## src/rtl/imem_prog_loader_if.sv

```systemverilog
// Stream-in handshake and imem write bus for the program loader.
// master = host/imem side, slave = loader.
interface imem_prog_loader_if #(
   parameter int ADDR_WIDTH = 10,
   parameter int DATA_WIDTH = 32
);
   logic                  in_valid;
   logic [DATA_WIDTH-1:0] in_data;
   logic                  in_ready;
   logic                  mem_we;
   logic [ADDR_WIDTH-1:0] mem_addr;
   logic [DATA_WIDTH-1:0] mem_wdata;

   modport master (
      output in_valid, in_data,
      input  in_ready, mem_we, mem_addr, mem_wdata
   );

   modport slave (
      input  in_valid, in_data,
      output in_ready, mem_we, mem_addr, mem_wdata
   );
endinterface

```

## src/rtl/imem_prog_loader.sv

```systemverilog
// Instruction-memory program loader: streams words into consecutive imem addresses,
// holds the core in reset until the final write has landed, and keeps an additive checksum.
module imem_prog_loader #(
   parameter int                  ADDR_WIDTH = 10,
   parameter int                  DATA_WIDTH = 32,
   parameter logic [ADDR_WIDTH-1:0] BASE_ADDR = '0
) (
   input  logic                  clock,
   input  logic                  reset,
   input  logic                  start,
   input  logic [ADDR_WIDTH:0]   length,
   imem_prog_loader_if.slave     bus,
   output logic                  cpu_reset,
   output logic                  busy,
   output logic                  done,
   output logic                  error,
   output logic [DATA_WIDTH-1:0] checksum
);
   typedef enum logic [1:0] {IDLE, LOAD, FLUSH, RUN} state_t;

   localparam logic [ADDR_WIDTH:0] DEPTH   = {1'b1, {ADDR_WIDTH{1'b0}}};
   localparam logic [ADDR_WIDTH:0] MAX_LEN = DEPTH - {1'b0, BASE_ADDR};
   localparam logic [ADDR_WIDTH:0] CNT_ONE = {{ADDR_WIDTH{1'b0}}, 1'b1};

   state_t              state;
   logic [ADDR_WIDTH:0] count;
   logic [ADDR_WIDTH:0] len;
   logic                handshake;
   logic                last_word;
   logic                start_ok;

   always_comb begin
      bus.in_ready = (state == LOAD);
      busy         = (state == LOAD) || (state == FLUSH);
      handshake    = bus.in_valid && (state == LOAD);
      last_word    = (count == len - CNT_ONE);
      // Upper bound keeps BASE_ADDR + count inside the address space, so no wrap is possible.
      start_ok     = (length != '0) && (length <= MAX_LEN);
   end

   always_ff @(posedge clock) begin
      if (reset) begin
         state         <= IDLE;
         bus.mem_we    <= 1'b0;
         bus.mem_addr  <= BASE_ADDR;
         bus.mem_wdata <= '0;
         cpu_reset     <= 1'b1;
         done          <= 1'b0;
         error         <= 1'b0;
         checksum      <= '0;
         count         <= '0;
         len           <= '0;
      end else begin
         done       <= 1'b0;
         error      <= 1'b0;
         bus.mem_we <= 1'b0;
         case (state)
            IDLE, RUN: begin
               if (start) begin
                  if (start_ok) begin
                     state     <= LOAD;
                     cpu_reset <= 1'b1;
                     count     <= '0;
                     checksum  <= '0;
                     len       <= length;
                  end else begin
                     error <= 1'b1;
                  end
               end
            end
            LOAD: begin
               if (handshake) begin
                  bus.mem_we    <= 1'b1;
                  bus.mem_addr  <= BASE_ADDR + count[ADDR_WIDTH-1:0];
                  bus.mem_wdata <= bus.in_data;
                  checksum      <= checksum + bus.in_data;
                  count         <= count + CNT_ONE;
                  if (last_word) state <= FLUSH;
               end
            end
            // Final write is on the bus this cycle; the core is released only after it commits.
            FLUSH: begin
               state     <= RUN;
               cpu_reset <= 1'b0;
               done      <= 1'b1;
            end
            default: state <= IDLE;
         endcase
      end
   end
endmodule
```

## src/flat_wrapper.sv

```systemverilog
// flat-port wrapper written by rule: the top's interface ports become plain ports
module imem_prog_loader_flat 
#(
   parameter int                  ADDR_WIDTH = 10,
   parameter int                  DATA_WIDTH = 32,
   parameter logic [ADDR_WIDTH-1:0] BASE_ADDR = '0
)
  (clock, reset, start, length, cpu_reset, busy, done, error, checksum, bus_in_valid, bus_in_data, bus_in_ready, bus_mem_we, bus_mem_addr, bus_mem_wdata);
  imem_prog_loader_if #(.ADDR_WIDTH(ADDR_WIDTH), .DATA_WIDTH(DATA_WIDTH)) bus_i ();
  input  logic clock;
  input  logic reset;
  input  logic start;
  input  logic [ADDR_WIDTH:0] length;
  output logic cpu_reset;
  output logic busy;
  output logic done;
  output logic error;
  output logic [DATA_WIDTH-1:0] checksum;
  input wire logic [$bits(bus_i.in_valid)-1:0] bus_in_valid;
  input wire logic [$bits(bus_i.in_data)-1:0] bus_in_data;
  output wire logic [$bits(bus_i.in_ready)-1:0] bus_in_ready;
  output wire logic [$bits(bus_i.mem_we)-1:0] bus_mem_we;
  output wire logic [$bits(bus_i.mem_addr)-1:0] bus_mem_addr;
  output wire logic [$bits(bus_i.mem_wdata)-1:0] bus_mem_wdata;
  assign bus_i.in_valid = bus_in_valid;
  assign bus_i.in_data = bus_in_data;
  assign bus_in_ready = bus_i.in_ready;
  assign bus_mem_we = bus_i.mem_we;
  assign bus_mem_addr = bus_i.mem_addr;
  assign bus_mem_wdata = bus_i.mem_wdata;
  imem_prog_loader #(.ADDR_WIDTH(ADDR_WIDTH), .DATA_WIDTH(DATA_WIDTH), .BASE_ADDR(BASE_ADDR)) u_core (.clock(clock), .reset(reset), .start(start), .length(length), .bus(bus_i), .cpu_reset(cpu_reset), .busy(busy), .done(done), .error(error), .checksum(checksum));
endmodule
```

## config.mk

```make
export PLATFORM = asap7
export DESIGN_NAME = imem_prog_loader_flat
export DESIGN_NICKNAME = d
export VERILOG_FILES = /design/src/rtl/imem_prog_loader_if.sv /design/src/rtl/imem_prog_loader.sv /design/src/flat_wrapper.sv
export SDC_FILE = /design/constraint.sdc
export NUM_CORES = 1
export LEC_CHECK = 0
export BUFFER_PORTS_ARGS = -buffer_cell BUFx2_ASAP7_75t_R
export CORE_MARGIN = 0.75
export CORE_UTILIZATION = 50
export CORNER = TC
export CTS_CLUSTER_SIZE = 28
export DETAILED_ROUTE_END_ITERATION = 8
export GPL_TIMING_DRIVEN = 1
export PLACE_DENSITY_LB_ADDON = 0.08
export REMOVE_ABC_BUFFERS = 1
export SYNTH_ARGS = -nofsm -noshare
export SYNTH_HDL_FRONTEND = slang
export SYNTH_SLANG_ARGS = --single-unit
```

## constraint.sdc

```tcl
# times in ps, capacitances in fF
create_clock -name clock -period 740 [get_ports clock]
set_clock_uncertainty 5 [all_clocks]
set_input_delay 74 -clock clock [delete_from_list [all_inputs] [get_ports clock]]
set_output_delay 74 -clock clock [all_outputs]
set_load 0.5 [all_outputs]
```

==> flow_metrics.env, run 1 <==
export IMPL_outcome="finished clean"
export IMPL_cp_common_cell="OR4x1"
export IMPL_nNetsFinal=991
export IMPL_powerDensity_nw_per_um2=4040
export IMPL_drive_above_1_share_pct=45.8
export IMPL_synthDominantCellAreaShare_pct=29.5
export IMPL_ys_ff_latch=102
export IMPL_maxSlewViolCount=0
export IMPL_cts_resized_gates=0
export IMPL_p_total_uw=455
export IMPL_crit_type="in2reg"
export IMPL_crit_slowest_cell="OR5x1"
export IMPL_worst_pin_slew_ps=193
export IMPL_first_global_vias=7324
export IMPL_wl_per_cell_um=2.02
export IMPL_hold_violations=0
export IMPL_fillers=1124
export IMPL_synthToLayoutAreaGrowth_pct=11.5
export IMPL_insertion_delay_ps=70
export IMPL_clk_pin_slew_ps=32
export IMPL_peakVddDrop_mv=1.50
export IMPL_grt_max_degree=84
export IMPL_die_w_um=15.7
export IMPL_maxSlewHeadroom_pct=39.6
export IMPL_critical_path_top_delay_family="simple AND/OR/NAND/NOR gates"
export IMPL_crit_fanout=21
export IMPL_worst_path_largest_cell_delay_ps=60
export IMPL_io_buffers=126
export IMPL_start_util_pct=50.8
export IMPL_cts_setup_buffers=0
export IMPL_overflow=0
export IMPL_whs_ps=25.1
export IMPL_critPathBufInv=1
export IMPL_setup_viol=0
export IMPL_die_area_um2=247
export IMPL_ys_seq_area_share_pct=29.5
export IMPL_min_path_type="in2reg"
export IMPL_fin_crit_sh_pct=62.7
export IMPL_synth_area_leader_cell="DFFHQNx1"
export IMPL_worstPathRequired_ps=791
export IMPL_ctsHoldBuffers=0
export IMPL_end_kind="flip-flop"
export IMPL_drc=0
export IMPL_synth_flop_cell="DFFHQNx1"
export IMPL_synth_area_top_cells="DFFHQNx1 (29%), XNOR2x2 (7.8%), OA211x2 (7.4%), NAND2x1 (5.8%), AND3x1 (4.8%)"
export IMPL_numCtsBuffers=9
export IMPL_grt_pass1_wl_um=3410
export IMPL_worstPathArrival_ps=515
export IMPL_cts_root_buf="BUFx4"
export IMPL_post_route_min_period_ps=464
export IMPL_regArea_um2=29.7
export IMPL_cts_sinks=102
export IMPL_synth_most_common_cell="INVx1"
export IMPL_cts_max_path_buffers=2
export IMPL_diodes=0
export IMPL_grt_setup_unrepaired="false"
export IMPL_cts_max_level=3
export IMPL_route_vias_total=7670
export IMPL_synthTopCellsByCount="INVx1 (109), DFFHQNx1 (102), NAND2x1 (67)"
export IMPL_critPathLaunchType="primary input"
export IMPL_max_freq_ghz=2.16
export IMPL_netlist_instances=842
export IMPL_syn_area_um2=101
export IMPL_row_count=52
export IMPL_grt_usage_pct=10.6
export IMPL_tns_ps=0
export IMPL_io_pin_count=127
export IMPL_dr_pass1_iters=3
export IMPL_avgSynthCellArea_um2=0.120
export IMPL_dr_first_iter_drc_count=139
export IMPL_worstPathCellList="BUFx2 > OR4x1 > OR4x1 > XNOR2x1 > OA21x2 > OR4x1 > OR2x2 > OR5x1 > OR3x1 > XOR2x2 > AND2x2"
export IMPL_synth_distinct_cells=32
export IMPL_routabilityCongestion=0.569
export IMPL_cts_tree="built"
export IMPL_wl_um=2120
export IMPL_via_per_inst=7.29
export IMPL_p_leak_uw=0.107
export IMPL_multiInputGateArea_um2=63.5
export IMPL_ys_warn_count=1
export IMPL_synthArstFlopShare_pct=0
export IMPL_die_h_um=15.7
export IMPL_core_region_area_um2=199
export IMPL_ant_nets=0
export IMPL_hpwl_um=1550
export IMPL_drv_cap=0
## registers in the layout (all words and copies together), names as in the netlist
| register | count |
|---|---|
| u_core.bus.mem_we | 1 |
| u_core.cpu_reset | 1 |
| u_core.done | 1 |
| u_core.checksum | 32 |
| u_core.state | 2 |
| u_core.bus.mem_wdata | 32 |
| u_core.bus.mem_addr | 10 |
| u_core.error | 1 |
| u_core.len | 11 |
| u_core.count | 11 |
## final timing paths
kind | cells past startpoint | startpoint | slack [ps] | to
worst max register to register | 13 | u_core.checksum[0]$_SDFFE_PP0P_ | 280 | u_core.checksum[26]$_SDFFE_PP0P_
worst max-delay path | 11 | length[3] | 276 | u_core.count[10]$_SDFFE_PP0P_
worst min register to register | 2 | u_core.cpu_reset$_SDFFE_PP1P_ | 62 | u_core.cpu_reset$_SDFFE_PP1P_
worst min-delay path | 2 | bus_in_data[0] | 25 | u_core.bus.mem_wdata[0]$_SDFFE_PP0P_
## area by class of cell
type / count / share of cell area, %
Inverter: 109 / 4.25
Sequential cell: 102 / 26.4
Tap cell: 104 / 2.70
Clock buffer: 10 / 0.921
Clock inverter: 6 / 0.778
Multi-Input combinational cell: 592 / 56.4
Timing Repair Buffer: 129 / 8.45
## metal layers
metal	vias up	wire, um	global-route usage, %
M1	3061	-	-
M7	-	0	0
M5	0	64	2.50
M6	0	0	0
M4	79	143	2.66
M2	4165	856	23.7
M3	365	1060	22.2
## kinds of logic after synthesis
kind of cell	Yosys count	synth area share (%)
buf+inv	148	7.55
simple gates	294	26.0
xor+xnor	64	10.2
compound gates	211	23.7
flops	102	29.5
fa+ha+maj	23	3.07
## where the power goes
part / internal [uW] / total [uW] / switching [uW]
Sequential: 186 / 196 / 10.6
Combinational: 88.0 / 165 / 77.3
Clock: 30.2 / 93.1 / 62.9
## worst register-to-register path, delay by kind of cell (launching register included)
family | cells | stage delay, ps
AO/OA/AOI/OAI | 6 | 203
adder cells (fa/ha/maj) | 2 | 74
flip-flops | 1 | 60
AND/OR/NAND/NOR | 3 | 58
XOR/XNOR | 1 | 28
buffers and inverters | 1 | 18
## cells in the final DEF (no fill, tap or decap), types with 2 or more instances in the layout
master / count
BUFx3: 2
OR2x2: 45
OR4x1: 10
OA31x2: 6
AND4x1: 12
NAND2x1: 67
AND3x1: 55
AO32x1: 11
AND2x2: 51
AOI211x1: 2
XOR2x2: 14
OA211x2: 64
BUFx2: 126
AOI21x1: 16
XNOR2x2: 49
AO221x1: 5
AO22x1: 5
OAI21x1: 8
INVx6: 3
BUFx4: 9
DFFHQNx1: 102
OA21x2: 34
INVx1: 108
NOR2x1: 23
MAJx2: 22
OR3x1: 27
AO211x2: 3
AO21x1: 55
NOR3x1: 2
## stage by stage
step,instances,worst slack [ps],util [%],cell area [um2]
5_1_grt,1052,265,56.6,112
4_1_cts,1052,281,56.6,112
3_3_place_gp,1036,210,55.7,111
3_5_place_dp,1036,202,55.7,111
2_1_floorplan,803,157,-,98.0
6_report,1052,276,56.6,112
Note: power is estimated with default switching activity, not from simulation.
==> inputs of run 2 (changes only) <==
==> constraint.sdc (replaced) <==
# times in ps, capacitances in fF
create_clock -name clock -period 440 [get_ports clock]
set_clock_uncertainty 5 [all_clocks]
set_input_delay 44 -clock clock [delete_from_list [all_inputs] [get_ports clock]]
set_output_delay 44 -clock clock [all_outputs]
set_load 0.5 [all_outputs]
==> run 2 against run 1 <==
Against the previous run: clock power is 100% higher; worst setup slack worse by 270 ps; final cell count is 3.2% higher; design area is 3.3% higher; core utilization is 1.9 points higher; wire length is 3.7% higher; sequential power is 68% higher; largest cell class unchanged.
==> flow_metrics.env, run 2 (synthesis results as in run 1) <==
export IMPL_outcome="finished clean"
export IMPL_fin_crit_sh_pct=97.6
export IMPL_die_area_um2=247
export IMPL_grt_setup_unrepaired="true"
export IMPL_cts_tree="built"
export IMPL_drv_cap=0
export IMPL_placed_cells=1052
export IMPL_tns_ps=0
export IMPL_fin_ws_ps=10.6
export IMPL_post_place_ws_ps=-2.89
export IMPL_die_w_um=15.7
export IMPL_grt_usage_pct=10.9
export IMPL_nNetsFinal=1025
export IMPL_core_region_area_um2=199
export IMPL_routabilityCongestion=0.582
export IMPL_drive_above_1_share_pct=47.9
export IMPL_clk_pin_slew_ps=32
export IMPL_wl_um=2200
export IMPL_io_buffers=126
export IMPL_wl_per_cell_um=2.02
export IMPL_whs_ps=4.39
export IMPL_min_path_type="in2reg"
export IMPL_synthToLayoutAreaGrowth_pct=15.2
export IMPL_crit_fanout=4
export IMPL_reg_top3="u_core.bus.mem_wdata x32, u_core.checksum x32"
export IMPL_die_h_um=15.7
export IMPL_insertion_delay_ps=69
export IMPL_io_pin_count=127
export IMPL_cp_common_cell="AO21x2"
export IMPL_cts_sinks=102
export IMPL_worstPathArrival_ps=481
export IMPL_use_m3_pct=23.6
export IMPL_row_count=52
export IMPL_powerDensity_nw_per_um2=6900
export IMPL_maxSlewViolCount=0
export IMPL_p_leak_uw=0.112
export IMPL_diodes=0
export IMPL_worst_path_largest_cell_delay_ps=59
export IMPL_cts_max_level=3
export IMPL_hpwl_um=1640
export IMPL_grt_pass1_wl_um=3520
export IMPL_m2_usage_pct=23.8
export IMPL_numCtsBuffers=9
export IMPL_peakVddDrop_mv=2.60
export IMPL_instances_no_fill=1086
export IMPL_start_util_pct=50.8
export IMPL_first_global_vias=7629
export IMPL_post_route_min_period_ps=429
export IMPL_gr_usage_m4_pct=2.27
export IMPL_grt_max_degree=63
export IMPL_setup_viol=0
export IMPL_ant_nets=0
export IMPL_top_usage_layer="M2"
export IMPL_end_kind="flip-flop"
export IMPL_layout_commonest_cell="BUFx2"
export IMPL_cts_max_path_buffers=2
export IMPL_worstPathCellList="INVx1 > AND2x2 > FAx1 > NOR2x1 > MAJx2 > OA211x2 > AO21x2 > AO21x2 > AO221x1 > AO21x1 > XNOR2x2 > NAND2x1 > AO32x1"
export IMPL_fillers=1090
export IMPL_route_vias_total=7838
export IMPL_drc=0
export IMPL_overflow=0
export IMPL_crit_slowest_cell="DFFHQNx1"
export IMPL_max_freq_ghz=2.33
export IMPL_via_per_inst=7.22
export IMPL_hold_violations=0
export IMPL_crit_type="reg2reg"
export IMPL_worst_pin_slew_ps=185
export IMPL_dr_pass1_iters=4
export IMPL_dr_first_iter_drc_count=116
export IMPL_mostFrequentLayoutCells="BUFx2 (140), INVx1 (108), DFFHQNx1 (102), NAND2x1 (67), OA211x2 (64)"
export IMPL_critPathLaunchType="flip-flop"
export IMPL_maxSlewHeadroom_pct=42.1
export IMPL_cts_root_buf="BUFx4"
export IMPL_worstPathRequired_ps=491
==> run 2: cell count changes in the layout (fill, tap and decap cells not counted), sizes merged <==
cell	delta
BUF	+36
CKINVDC	+2
INV	-4
==> run 2: worst max-delay path, delay by kind of cell (launching register included) <==
family,cells,cell delay (ps)
AO/OA/AOI/OAI,6,184
AND/OR/NAND/NOR,3,55
flip-flops,1,59
XOR/XNOR,1,28
adder cells (fa/ha/maj),2,71
buffers and inverters,1,14
==> run 2: report_power, final <==
part / internal [uW] / total (uW) / switching (uW) / leakage, uW
combinational: 152 / 284 / 131 / 0.0867
sequential: 312 / 330 / 18.0 / 0.0226
clock: 80.9 / 188 / 107 / 0.00286
==> run 2: per-stage QoR <==
| step | utilization, % | total power, uW | area (um2) |
|---|---|---|---|
| global placement | 56.4 | 620 | 112 |
| floorplan | - | 560 | 98.0 |
| CTS | 58.2 | 804 | 116 |
| finish | 58.5 | 802 | 116 |
| global route | 58.5 | 828 | 116 |
| detailed placement | 56.4 | 623 | 112 |
==> run 2: timing repair <==
action,4_1_cts,5_1_grt
resized for setup,2,0
setup buffers,1,3
hold buffers,11,3
cloned,0,0
setup endpoints to repair,1,5
pin swaps,4,2
hold endpoints to repair,11,3
==> run 2: final timing paths <==
kind	start	to	slack [ps]	depth (start not counted)
min	bus_in_data[17]	u_core.bus.mem_wdata[17]$_SDFFE_PP0P_	4	2
max reg2reg	u_core.checksum[0]$_SDFFE_PP0P_	u_core.checksum[26]$_SDFFE_PP0P_	11	13
min reg2reg	u_core.cpu_reset$_SDFFE_PP1P_	u_core.cpu_reset$_SDFFE_PP1P_	61	2
max	u_core.checksum[0]$_SDFFE_PP0P_	u_core.checksum[26]$_SDFFE_PP0P_	11	13
==> run 2: layout make-up <==
cell class / instances / area, um2 / share of cell area [%]
multi-input combinational: 592 / 63.5 / 54.7
inverter: 109 / 4.78 / 4.12
tap: 104 / 3.03 / 2.61
sequential: 102 / 29.7 / 25.6
timing repair buffer: 163 / 12.3 / 10.6
clock inverter: 4 / 1.12 / 0.967
clock buffer: 12 / 1.68 / 1.44
==> run 2: per-layer routing <==
| layer | routed length [um] | vias up |
|---|---|---|
| M1 | - | 3129 |
| M2 | 868 | 4256 |
| M3 | 1120 | 375 |
| M4 | 145 | 78 |
| M5 | 69 | 0 |
| M6 | 0 | 0 |
| M7 | 0 | - |
==> inputs of run 3 (changes only) <==
--- a/config.mk
+++ b/config.mk
@@ -6,6 +6,7 @@
 export NUM_CORES = 1
 export LEC_CHECK = 0
 export BUFFER_PORTS_ARGS = -buffer_cell BUFx2_ASAP7_75t_R
+export CORE_ASPECT_RATIO = 1.25
 export CORE_MARGIN = 0.75
 export CORE_UTILIZATION = 50
 export CORNER = TC
==> run 3 against run 2 <==
Against the previous run: first-iteration DRC count is 36% higher; largest cell class unchanged; non-clock buffer count is 2 higher; die area about the same; highest routed layer unchanged; worst hold slack got worse by 0.55 ps; sequential share of layout area fell by 0.15 points; wire length rose by 2.3%; critical path type unchanged; via count grew 1.3%; final cell count rose by 1.3%; combinational power is essentially flat; sequential power barely moved.
==> flow_metrics.env, run 3 (synthesis results as in run 1) <==
export IMPL_reg_top3="u_core.bus.mem_wdata x32, u_core.checksum x32"
export IMPL_layout_commonest_cell="BUFx2"
export IMPL_route_m4_wl_um=171
export IMPL_overflow=0
export IMPL_maxSlewHeadroom_pct=41.3
export IMPL_fin_crit_sh_pct=97.7
export IMPL_wl_per_cell_um=2.05
export IMPL_fin_ws_ps=10.2
export IMPL_setup_viol=0
export IMPL_dr_pass1_iters=4
export IMPL_drv_cap=0
export IMPL_grt_setup_unrepaired="true"
export IMPL_outcome="finished clean"
export IMPL_drive_above_1_share_pct=48.0
export IMPL_cts_max_level=3
export IMPL_post_route_min_period_ps=430
export IMPL_max_freq_ghz=2.33
export IMPL_fillers=1124
export IMPL_route_vias_total=7941
export IMPL_m3_wirelength_um=1180
export IMPL_cts_root_buf="BUFx4"
export IMPL_grt_pass1_wl_um=3580
export IMPL_clk_pin_slew_ps=34
export IMPL_drt_m2_wl_um=819
export IMPL_diodes=0
export IMPL_crit_type="reg2reg"
export IMPL_powerDensity_nw_per_um2=7180
export IMPL_ant_nets=0
export IMPL_utilization_pct=58.8
export IMPL_worst_pin_slew_ps=188
export IMPL_worstPathRequired_ps=491
export IMPL_maxSlewViolCount=0
export IMPL_first_global_vias=7610
export IMPL_nNetsFinal=1027
export IMPL_post_place_ws_ps=-4.98
export IMPL_numCtsBuffers=9
export IMPL_die_w_um=14.2
export IMPL_cts_max_path_buffers=2
export IMPL_via_per_inst=7.22
export IMPL_mostFrequentLayoutCells="BUFx2 (143), INVx1 (108), DFFHQNx1 (102), NAND2x1 (67), OA211x2 (64)"
export IMPL_io_buffers=126
export IMPL_hold_violations=0
export IMPL_core_region_area_um2=199
export IMPL_whs_ps=3.84
export IMPL_wl_um=2250
export IMPL_cts_tree="built"
export IMPL_routabilityCongestion=0.555
export IMPL_die_area_um2=247
export IMPL_grt_usage_pct=11.2
export IMPL_insertion_delay_ps=69
export IMPL_p_leak_uw=0.113
export IMPL_row_count=58
export IMPL_die_h_um=17.4
export IMPL_p_total_uw=839
export IMPL_start_util_pct=50.7
export IMPL_worstPathArrival_ps=480
export IMPL_min_path_type="in2reg"
export IMPL_io_pin_count=127
export IMPL_peakVddDrop_mv=2.36
export IMPL_synthToLayoutAreaGrowth_pct=15.9
export IMPL_dr_first_iter_drc_count=158
export IMPL_cts_sinks=102
export IMPL_crit_fanout=4
export IMPL_grt_max_degree=63
export IMPL_hpwl_um=1660
export IMPL_end_kind="flip-flop"
export IMPL_critPathLaunchType="flip-flop"
export IMPL_drc=0
-- run 3: cell count changes in the layout (fill, tap and decap cells not counted) --
cell          change
BUFx2             +3
BUFx24            +2
BUFx3             -2
BUFx10            -1
BUFx6f            +1
CKINVDCx5p33      -1
CKINVDCx6p67      -1
INVx8             +1
-- run 3: final cells by class --
class                           instances  area (um2)  area share [%]
Clock inverter                          3       0.598           0.512
Sequential cell                       102        29.7            25.5
Timing Repair Buffer                  165        12.5            10.7
Clock buffer                           13        2.35            2.01
Multi-Input combinational cell        592        63.5            54.4
Tap cell                              116        3.38            2.90
Inverter                              109        4.78            4.09
-- run 3: per-stage QoR --
stage               std cells  setup TNS (ps)  area, um2
floorplan                 803            -993       98.0
global placement         1059               0        112
detailed placement       1059           -5.43        112
CTS                      1088               0        116
global route             1100           -1.97        117
finish                   1100               0        117
-- run 3: timing repair --
item / in CTS / in global routing
pin swaps: 1 / 12
hold buffers: 12 / 5
endpoints found under the setup margin: 1 / 7
hold endpoints to repair: 12 / 5
setup buffers: 1 / 7
resized for setup: 1 / 1
-- run 3: report_power, final --
part	internal (uW)	switching, uW
clock	115	108
combinational	153	133
sequential	312	17.9
total	580	259
-- run 3: final timing paths --
path / start / end / slack [ps] / depth (start not counted)
setup reg to reg: u_core.checksum[0]$_SDFFE_PP0P_ / u_core.checksum[26]$_SDFFE_PP0P_ / 10 / 13
setup / recovery: u_core.checksum[0]$_SDFFE_PP0P_ / u_core.checksum[26]$_SDFFE_PP0P_ / 10 / 13
hold / removal: bus_in_data[1] / u_core.bus.mem_wdata[1]$_SDFFE_PP0P_ / 4 / 2
hold reg to reg: u_core.cpu_reset$_SDFFE_PP1P_ / u_core.cpu_reset$_SDFFE_PP1P_ / 61 / 2
-- run 3: layer usage --
metal	vias up	GRT usage, %	part of all wire, %
M2	4324	23.7	36
M6	0	0	0
M3	404	24.7	53
M5	0	3.36	3.3
M7	-	0	0
M1	3133	-	-
M4	80	2.51	7.6
-- run 3: worst max-delay path: stages (launching register included) --
cell and delay (ps):
DFFHQNx1 60, INVx1 13, AND2x2 22, FAx1 38, NAND2x1 14, OA211x2 40
OA211x2 35, AO21x2 31, AO21x2 31, AO221x1 35, AO21x1 24, XNOR2x2 28
NAND2x1 11, AO32x1 26
